`src/rtl/cacheline_adaptor.sv`:
```
// Converts a cache line request into a four-beat memory burst, assembling read beats into
// a line buffer and slicing the buffered write line into beats.
module cacheline_adaptor #(
    parameter int s_offset = 5,
    parameter int s_line   = 256,
    parameter int s_burst  = 64
) (
    input  logic               clk,
    input  logic               rst,
    input  logic [s_line-1:0]  line_i,
    output logic [s_line-1:0]  line_o,
    input  logic [31:0]        address_i,
    input  logic               read_i,
    input  logic               write_i,
    output logic               resp_o,
    input  logic [s_burst-1:0] burst_i,
    output logic [s_burst-1:0] burst_o,
    output logic [31:0]        address_o,
    output logic               read_o,
    output logic               write_o,
    input  logic               resp_i
);

    typedef enum logic [1:0] {
        IDLE  = 2'd0,
        READ  = 2'd1,
        WRITE = 2'd2,
        DONE  = 2'd3
    } state_t;

    state_t            r_state;
    state_t            w_nextState;
    logic [1:0]        r_beat;
    logic [s_line-1:0] r_line;
    logic [31:0]       r_addr;
    logic [31:0]       w_alignedAddr;
    logic              w_beatTaken;
    logic              w_lastBeat;
    logic              w_unusedAddrBits;

    // The byte offset within the line never reaches memory, so it is dropped at latch time.
    assign w_alignedAddr    = {address_i[31:s_offset], {s_offset{1'b0}}};
    assign w_unusedAddrBits = ^address_i[s_offset-1:0];

    assign w_beatTaken = resp_i && ((r_state == READ) || (r_state == WRITE));
    assign w_lastBeat  = w_beatTaken && (r_beat == 2'd3);
    assign line_o      = r_line;

    always_ff @(posedge clk) begin
        if (!rst) begin
            r_state <= IDLE;
        end else begin
            r_state <= w_nextState;
        end
    end

    always_comb begin
        w_nextState = r_state;
        read_o      = 1'b0;
        write_o     = 1'b0;
        resp_o      = 1'b0;
        burst_o     = '0;
        address_o   = '0;
        case (r_state)
            IDLE: begin
                if (write_i) begin
                    w_nextState = WRITE;
                end else if (read_i) begin
                    w_nextState = READ;
                end
            end
            READ: begin
                read_o    = 1'b1;
                address_o = r_addr;
                if (w_lastBeat) begin
                    w_nextState = DONE;
                end
            end
            WRITE: begin
                write_o   = 1'b1;
                address_o = r_addr;
                burst_o   = r_line[int'(r_beat)*s_burst +: s_burst];
                if (w_lastBeat) begin
                    w_nextState = DONE;
                end
            end
            DONE: begin
                resp_o      = 1'b1;
                w_nextState = IDLE;
            end
            default: begin
                w_nextState = IDLE;
            end
        endcase
    end

    // The beat counter wraps naturally from 3 to 0, so the next transaction starts at beat 0.
    always_ff @(posedge clk) begin
        if (!rst) begin
            r_beat <= 2'd0;
            r_line <= '0;
            r_addr <= '0;
        end else begin
            if (r_state == IDLE) begin
                if (write_i) begin
                    r_line <= line_i;
                    r_addr <= w_alignedAddr;
                end else if (read_i) begin
                    r_addr <= w_alignedAddr;
                end
            end
            if (w_beatTaken) begin
                r_beat <= r_beat + 2'd1;
                if (r_state == READ) begin
                    r_line[int'(r_beat)*s_burst +: s_burst] <= burst_i;
                end
            end
        end
    end

endmodule

```
`config.mk`:
```
export PLATFORM = ihp-sg13g2
export DESIGN_NAME = cacheline_adaptor
export DESIGN_NICKNAME = d
export VERILOG_FILES = /design/src/rtl/cacheline_adaptor.sv
export SDC_FILE = /design/constraint.sdc
export NUM_CORES = 1
export LEC_CHECK = 0
export BUFFER_PORTS_ARGS = -buffer_cell sg13g2_buf_2
export CAP_MARGIN = 25
export CORE_ASPECT_RATIO = 0.6
export CORE_MARGIN = 20
export CORE_UTILIZATION = 39
export DETAILED_ROUTE_END_ITERATION = 10
export GPL_TIMING_DRIVEN = 0
export HOLD_SLACK_MARGIN = 0.12
export PLACE_DENSITY = 0.65
export SLEW_MARGIN = 30
export SYNTH_ARGS = -nofsm -noshare
export SYNTH_HDL_FRONTEND = slang
export SYNTH_SLANG_ARGS = --single-unit
```
`constraint.sdc`:
```
create_clock -name clk -period 2.1 [get_ports clk]
set_clock_uncertainty 0.2 [all_clocks]
set_input_delay 0.63 -clock clk [delete_from_list [all_inputs] [get_ports clk]]
set_output_delay 0.63 -clock clk [all_outputs]
set_load 0.02 [all_outputs]
```
==> results of run 1 <==
==> worst max-delay path, delay by kind of cell (launching register included) <==
kind | cells | cell delay [ns]
flip-flops | 1 | 0.20
AND/OR/NAND/NOR | 1 | 0.11
buffers and inverters | 7 | 0.62
XOR/XNOR | 1 | 0.11
==> cells in the mapped netlist, drive strengths merged, types with 2 or more instances <==
| cell type | number | share of area [%] |
|---|---|---|
| nor2 | 6 | 0.16 |
| xnor2 | 2 | 0.096 |
| nand3b | 5 | 0.21 |
| mux2 | 27 | 1.6 |
| nand2b | 4 | 0.12 |
| nor3 | 2 | 0.084 |
| a21oi | 509 | 15 |
| and2 | 123 | 3.7 |
| dfrbpq | 287 | 47 |
| mux4 | 64 | 8.1 |
| nand2 | 254 | 6.1 |
| buf | 190 | 9.6 |
| o21ai | 262 | 7.9 |
| nor2b | 5 | 0.15 |
| nand4 | 2 | 0.072 |
| nand3 | 2 | 0.060 |
==> layout make-up <==
| cell class | count | share of cell area [%] |
|---|---|---|
| inverter | 1 | 0.01213 |
| multi-input combinational | 1269 | 29.46 |
| timing repair buffer | 908 | 22.03 |
| clock buffer | 49 | 4.953 |
| buffer | 186 | 7.471 |
| sequential | 287 | 31.34 |
| tie | 292 | 4.722 |
| clock inverter | 1 | 0.01213 |
==> state kept, by name, summed over array words and instances, names as in the netlist <==
name     cells
line_o     256
r_addr      27
r_beat       2
r_state      2
==> metrics by stage <==
| step | hold slack [ns] | utilization [%] | std cells | total power, mW | setup slack, ns |
|---|---|---|---|---|---|
| floorplan | 0.1657 | - | 2039 | 9.395 | 0.3363 |
| CTS | 0.1438 | 58.37 | 2984 | 16.03 | -0.1167 |
| global route | 0.1616 | 59.13 | 2993 | 16.50 | -0.1138 |
| finish | 0.1474 | 59.13 | 2993 | 16.15 | -0.04532 |
| detailed placement | 0.1372 | 52.51 | 2909 | 10.58 | -0.7283 |
| global placement | 0.1342 | 50.86 | 2737 | 10.40 | 0.02369 |
==> cells by family (layout without fill, tap and decap cells) <==
family | after synthesis | count (layout) | share of synthesized area (%)
simple gates | 404 | 404 | 10.69
xor+xnor | 3 | 3 | 0.1444
other cells | 2 | 292 | 0.04812
flops | 287 | 287 | 46.61
compound gates | 771 | 771 | 23.19
buf+inv | 191 | 1145 | 9.611
mux | 91 | 91 | 9.708
==> per-layer routing <==
layer   up-vias  share of wire (%)
Metal5        -               0.19
Metal1     8674                  -
Metal3      656                 47
Metal4       21                4.0
Metal2     8899                 49
==> what timing repair did <==
action,in CTS,in global routing
pin swaps,8,4
setup buffers,27,14
gates resized for setup,217,67
setup endpoints to repair,300,262
==> where the power goes <==
group	total (mW)	switching (mW)	internal [mW]
Sequential	8.09	0.214	7.87
Clock	5.23	1.83	3.40
Combinational	2.84	1.46	1.38
Total	16.2	3.50	12.6
==> worst paths after layout <==
| path | to | slack [ns] | cells after the start |
|---|---|---|---|
| worst max-delay path | address_o[17] | -0.05 | 9 |
| worst max register to register | line_o[41]$_SDFF_PN0_ | 0.04 | 11 |
| worst min-delay path | line_o[62]$_SDFF_PN0_ | 0.15 | 2 |
| worst min register to register | line_o[62]$_SDFF_PN0_ | 0.15 | 2 |
==> impl_metrics.ini, run 1 <==
[yosys]
yosys_warnings = 1
yosysSeqAreaShare_pct = 46.61
syn_area_per_cell_um2 = 17.25
ys_seq_elements = 287
synthDistinctLibCells = 27
synth_cells = 1749
synth_area_um2 = 30170
synth_flop_cell = dfrbpq_1

[final_layout]
stdcell_area_um2 = 44880
multi_input_area_um2 = 13220
mostFrequentLayoutCells = buf_2 (680), a21oi_1 (509), tiehi (287), dfrbpq_1 (284), o21ai_1 (262)
final_layout_size_suffix_gt1_share_pct = 32.91
layout.nets = 3347
area.sequential_um2 = 14070
synthToLayoutAreaGrowth_pct = 48.77
layout_commonest_cell = buf_2
antenna_cells = 0
fill_cells = 4104

[timing]
max_clock_freq_mhz = 466.1
drv_fanout = 0
finalHoldViolCount = 0
maxSlewViolCount = 0
fin_ws_ns = -0.04532
tightest_slew_ns = 0.3266
setup_viol = 26
setup_tns_ns = -0.5081
relSlewSlack_pct = 86.97
rsz0062_at_grt = yes
fin_crit_sh_pct = 102.2
period_needed_ns = 2.145

[placed_design]
gp_congestion = 0.6038
portBuffers = 698
placed_area_um2 = 39850
hpwl_mm = 108.6

[clocking]
ctsHoldBuffers = 0
cts_max_level = 3
cts.sinks = 287
numCtsBuffers = 45
clockBufferDepth = 3
cts_tree = done
clkSlewWorstSetupHoldPaths_ns = 0.03
clk_latency_ns = 0.27
clock-root-buffer = buf_16

[drt]
drt_iter0_drc = 1271
metal2Wirelength_mm = 64.08
drt_pass1_iterations = 5
detail-route-antenna-nets = 0
metal3_length_mm = 60.51
metal4_length_mm = 5.169
vias = 18250
drcViolationCount = 0
wl_per_cell_um = 43.43
avgViaCountPerCell = 6.098
wl_mm = 130.0

[floorplanning]
initial_core_util_pct = 39.74
chipHeight_um = 255.4
core_um2 = 75900
dieArea_um2 = 101900
fp-row-count = 56
tap_cells = 0
num_io_pins = 712
dieWidth_um = 399.0

[critical_path]
reg2reg_from = r_state[1]$_SDFFE_PN0P_
slowest_delay_ns = 0.20
worstSetupPathType = reg2out
worstPathArrival_ns = 1.32
required_ns = 1.27
end_kind = output pin
cp-start-kind = flop
crit_path_top_delay_cell = dfrbpq_2
crit_start = r_state[1]$_SDFFE_PN0P_
cp_max_fo = 8
cp_cell_sequence = buf_8 -> buf_16 -> xor2_1 -> buf_2 -> buf_8 -> buf_16 -> buf_16 -> and2_1 -> buf_8

[grt]
grt_pass1_wl_mm = 176.5
use_metal4_pct = 0.6198
grt_remaining_overflow = 0
busiest_layer = Metal2
grt_use_metal2_pct = 37.06
grt_antenna_before_repair = 0
grt_use_total_pct = 15.96
grt_max_degree = 9
metal3_usage_pct = 27.16
grt_pass1_vias = 18840

[worst_hold_path]
min_from = line_o[62]$_SDFF_PN0_
hp-class = reg2reg

[pwr]
ir_drop_uv = 13230
leakagePower_nw = 2312
power_density_nw_per_um2 = 359.9

[outcome]
failed_checks = negative setup slack
outcome = complete, but fails checks

[run]
drv_cap = 0
No activity file was read; power rests on OpenSTA's default activity.
==> run 2: changes to the inputs <==
--- a/config.mk
+++ b/config.mk
@@ -11,9 +11,8 @@
 export CORE_MARGIN = 20
 export CORE_UTILIZATION = 39
 export DETAILED_ROUTE_END_ITERATION = 10
-export GPL_TIMING_DRIVEN = 0
 export HOLD_SLACK_MARGIN = 0.12
-export PLACE_DENSITY = 0.65
+export PLACE_DENSITY = 0.64
 export SLEW_MARGIN = 30
 export SYNTH_ARGS = -nofsm -noshare
 export SYNTH_HDL_FRONTEND = slang
==> run 2 against run 1 <==
The run now ends clean. Setup slack improved by 0.099 ns. Total power fell by 4.2%. Non-clock buffer count fell by 80. Combinational power fell by 22%.
==> impl_metrics.ini, run 2 (synthesized netlist as in run 1, its figures left out) <==
[outcome]
outcome = completed

[timing]
relSlewSlack_pct = 89.68
max_clock_freq_mhz = 488.7
fin_crit_sh_pct = 97.44
setup_viol = 0
finalHoldViolCount = 0
setup_tns_ns = 0
rsz0062_at_grt = yes
drv_fanout = 0
tightest_slew_ns = 0.2587
period_needed_ns = 2.046
hold_slack_ns = 0.1478
maxSlewViolCount = 0

[grt]
grt_pass1_vias = 17800
grt_antenna_before_repair = 0
grt_max_degree = 9
grt_pass1_wl_mm = 146.9
grt_use_total_pct = 12.70
grt_remaining_overflow = 0

[critical_path]
reg2reg_to = line_o[123]$_SDFF_PN0_
crit_buf_inv = 2
worstSetupPathType = reg2out
crit_cells = 4
crit_family = buffers and inverters
crit_path_top_delay_cell = mux4_1
end_kind = output pin
reg2reg_from = r_state[1]$_SDFFE_PN0P_
required_ns = 1.27
slowest_delay_ns = 0.30
r2r_cells = 9
ff2ff_setup_slack_ns = 0.30
cp_cell_sequence = buf_4 -> mux4_1 -> and2_1 -> buf_2
worstPathArrival_ns = 1.22
cp-start-kind = flop
cp_max_fo = 8

[clocking]
clock-root-buffer = buf_16
clockBufferDepth = 3
cts.sinks = 287
clk_latency_ns = 0.27
clkSlewWorstSetupHoldPaths_ns = 0.02
cts_max_level = 3
numCtsBuffers = 45
cts_tree = done

[final_layout]
stdcell_area_um2 = 41070
antenna_cells = 0
layout_commonest_cell = buf_2
mostFrequentLayoutCells = buf_2 (765), a21oi_1 (509), tiehi (287), dfrbpq_1 (284), o21ai_1 (262)
fin_cells = 2913
layout.nets = 3267
final_layout_size_suffix_gt1_share_pct = 30.07
synthToLayoutAreaGrowth_pct = 36.15
largest_reg_flops = 256

[floorplanning]
fp-row-count = 56
dieWidth_um = 399.0
tap_cells = 0
initial_core_util_pct = 39.74
num_io_pins = 712
dieArea_um2 = 101900
chipHeight_um = 255.4
core_um2 = 75900

[placed_design]
gp_congestion = 0.6014
portBuffers = 701
hpwl_mm = 86.20
placed_area_um2 = 38660
dp.cells = 2857

[drt]
drcViolationCount = 0
drt_iter0_drc = 958
detail-route-antenna-nets = 0
wl_per_cell_um = 35.52
vias = 17150
drt_pass1_iterations = 5
wl_mm = 103.5
avgViaCountPerCell = 5.888

[pwr]
leakagePower_nw = 2437
power_density_nw_per_um2 = 376.7
ir_drop_uv = 8844

[worst_hold_path]
hold_path_end = line_o[251]$_SDFF_PN0_
min_from = line_o[251]$_SDFF_PN0_
min_delay_path_depth = 2
hp-class = reg2reg

[run]
drv_cap = 0
run 2: routing by layer:
layer	part of all wire [%]	routed length (um)	global-route usage, %
Metal2	53	55210	31.33
Metal3	44	45320	20.38
Metal4	2.8	2920	0.2371
Metal5	0.018	19	0
run 2: worst max path at each step:
stage / start / endpoint / slack, ns
6_report: r_beat[0]$_SDFFE_PN0P_ / burst_o[31] / 0.05
5_1_grt: r_beat[0]$_SDFFE_PN0P_ / burst_o[31] / -0.03
4_1_cts: r_beat[1]$_SDFFE_PN0P_ / burst_o[11] / 0.002
3_5_place_dp: write_i / line_o[123]$_SDFF_PN0_ / -0.02
3_3_place_gp: write_i / line_o[226]$_SDFF_PN0_ / 0.09
2_1_floorplan: r_beat[0]$_SDFFE_PN0P_ / burst_o[60] / 0.34
run 2: power by group:
group          internal [mW]  switching (mW)  total (mW)
sequential              7.88           0.223        8.10
clock                   3.40            1.75        5.15
combinational           1.03            1.19        2.22
run 2: worst min-delay path: stages (launching register included):
cell	delay (ns)
dfrbpq_1	0.18
a21oi_1	0.07
a21oi_1	0.06
run 2: repair_timing:
item / CTS / global route
gates resized for setup: 17 / 13
hold buffers: 0 / 0
setup endpoints to repair: 68 / 57
setup buffers: 0 / 6
run 2: metrics by stage:
step / utilization, % / power [mW] / setup WS (ns)
after floorplan: - / 9.395 / 0.3363
final: 54.11 / 15.47 / 0.05382
after global routing: 54.11 / 15.92 / -0.03115
after CTS: 53.94 / 15.48 / 0.002491
after global placement: 50.92 / 10.29 / 0.09250
after detailed placement: 50.93 / 10.33 / -0.02044
run 2: area by class of cell:
type | instances | area [um^2]
sequential | 287 | 14070
multi-input combinational | 1269 | 13200
clock buffer | 49 | 2223
fill | 4350 | 34830
inverter | 1 | 5.443
tie | 292 | 2119
clock inverter | 1 | 5.443
timing repair buffer | 1014 | 9457
==> run 3: changes to the inputs <==
--- a/config.mk
+++ b/config.mk
@@ -9,10 +9,10 @@
 export CAP_MARGIN = 25
 export CORE_ASPECT_RATIO = 0.6
 export CORE_MARGIN = 20
-export CORE_UTILIZATION = 39
+export CORE_UTILIZATION = 35
 export DETAILED_ROUTE_END_ITERATION = 10
 export HOLD_SLACK_MARGIN = 0.12
-export PLACE_DENSITY = 0.64
+export PLACE_DENSITY = 0.59
 export SLEW_MARGIN = 30
 export SYNTH_ARGS = -nofsm -noshare
 export SYNTH_HDL_FRONTEND = slang
==> run 3 against run 2 <==
Via count is 0.38% lower. Combinational power barely moved. Routed wire length rose by 2.6%. Critical path depth grew 1. Largest power group unchanged.
==> impl_metrics.ini, run 3 (synthesized netlist as in run 1, its figures left out) <==
[drt]
wl_per_cell_um = 36.33
wl_mm = 106.2
avgViaCountPerCell = 5.845
vias = 17090
metal4_length_mm = 2.881
drcViolationCount = 0
drt_iter0_drc = 947
metal3_length_mm = 47.77
metal2Wirelength_mm = 55.46
detail-route-antenna-nets = 0
drt_pass1_iterations = 4

[final_layout]
mostFrequentLayoutCells = buf_2 (763), a21oi_1 (509), tiehi (287), dfrbpq_1 (283), o21ai_1 (262)
layout.nets = 3277
antenna_cells = 0
largest_reg_flops = 256
final_layout_size_suffix_gt1_share_pct = 30.72
layout_commonest_cell = buf_2
synthToLayoutAreaGrowth_pct = 37.51

[critical_path]
worstSetupPathType = reg2out
required_ns = 1.27
crit_buf_inv = 3
cp_cell_sequence = buf_8 -> buf_16 -> mux4_1 -> and2_1 -> buf_2
cp-start-kind = flop
worstPathArrival_ns = 1.18
crit_cells = 5
reg2reg_from = r_beat[1]$_SDFFE_PN0P_
r2r_cells = 9
crit_path_top_delay_cell = dfrbpq_2
end_kind = output pin
crit_start = r_beat[0]$_SDFFE_PN0P_
ff2ff_setup_slack_ns = 0.26
cp_max_fo = 8
crit_family = buffers and inverters
slowest_delay_ns = 0.24

[grt]
grt_antenna_before_repair = 0
grt_remaining_overflow = 0
grt_pass1_wl_mm = 150.3
grt_use_total_pct = 11.79
grt_pass1_vias = 17960
grt_max_degree = 9

[floorplanning]
num_io_pins = 712
chipHeight_um = 267.4
core_um2 = 84460
initial_core_util_pct = 35.72
dieWidth_um = 419.0
fp-row-count = 59
dieArea_um2 = 112000
tap_cells = 0

[clocking]
numCtsBuffers = 45
cts.sinks = 287
clkSlewWorstSetupHoldPaths_ns = 0.03
cts_max_level = 3
clockBufferDepth = 3
clk_latency_ns = 0.27
clock-root-buffer = buf_16
cts_tree = done

[run]
drv_cap = 0

[timing]
fin_crit_sh_pct = 95.50
tightest_slew_ns = 0.2932
relSlewSlack_pct = 88.30
max_clock_freq_mhz = 498.7
period_needed_ns = 2.005
hold_slack_ns = 0.1466
drv_fanout = 0
maxSlewViolCount = 0
rsz0062_at_grt = yes
finalHoldViolCount = 0
setup_tns_ns = 0
setup_viol = 0

[placed_design]
hpwl_mm = 88.85
gp_congestion = 0.6078
portBuffers = 701

[pwr]
leakagePower_nw = 2959
power_density_nw_per_um2 = 374.1
ir_drop_uv = 13030

[outcome]
outcome = completed

[worst_hold_path]
min_delay_path_depth = 2
min_from = line_o[114]$_SDFF_PN0_
hp-class = reg2reg
## run 3: cell count changes in the layout (fill, tap and decap cells not counted), sizes merged
cell / change
buf: +10
## run 3: power by group
group,switching (mW),internal [mW]
logic,1.19,1.05
clock network,1.78,3.40
registers,0.224,7.88
total,3.20,12.3
## run 3: worst paths after layout
path                                                to
worst max register to register  line_o[157]$_SDFF_PN0_
worst min-delay path            line_o[114]$_SDFF_PN0_
worst max-delay path                       burst_o[51]
worst min register to register  line_o[114]$_SDFF_PN0_
## run 3: worst min-delay path, stage by stage (launching register included)
cell and delay (ns):
dfrbpq_1 0.18, a21oi_1 0.07, a21oi_1 0.06
## run 3: final cells by class
class                           instances  area [um^2]
Fill cell                            4993        42980
Sequential cell                       287        14070
Multi-Input combinational cell       1269        13200
Timing Repair Buffer                 1024         9865
Clock buffer                           49         2223
Tie cell                              292         2119
Clock inverter                          1        5.443
Inverter                                1        5.443
## run 3: layer usage
metal | global-route usage (%) | up-vias | part of all wire [%]
Metal4 | 0.4694 | 6 | 2.7
Metal3 | 19.52 | 375 | 45
Metal2 | 28.01 | 8179 | 52
Metal5 | 0.03298 | - | 0.069
Metal1 | - | 8526 | -
## run 3: per-stage QoR
step | instances | power [mW] | util (%) | area, um^2 | setup WS [ns]
after floorplan | 2039 | 9.395 | - | 32270 | 0.3363
after global placement | 2869 | 10.30 | 46.13 | 38970 | 0.1385
after detailed placement | 2872 | 10.34 | 46.16 | 38990 | -0.03020
after CTS | 2924 | 15.54 | 49.00 | 41390 | -0.004649
after global routing | 2923 | 15.97 | 49.11 | 41480 | -0.04608
final | 2923 | 15.52 | 49.11 | 41480 | 0.09460
## run 3: timing repair
action / CTS / global route
setup endpoints to repair: 74 / 68
setup buffers: 2 / 0
hold buffers: 0 / 0
resized for setup: 28 / 16
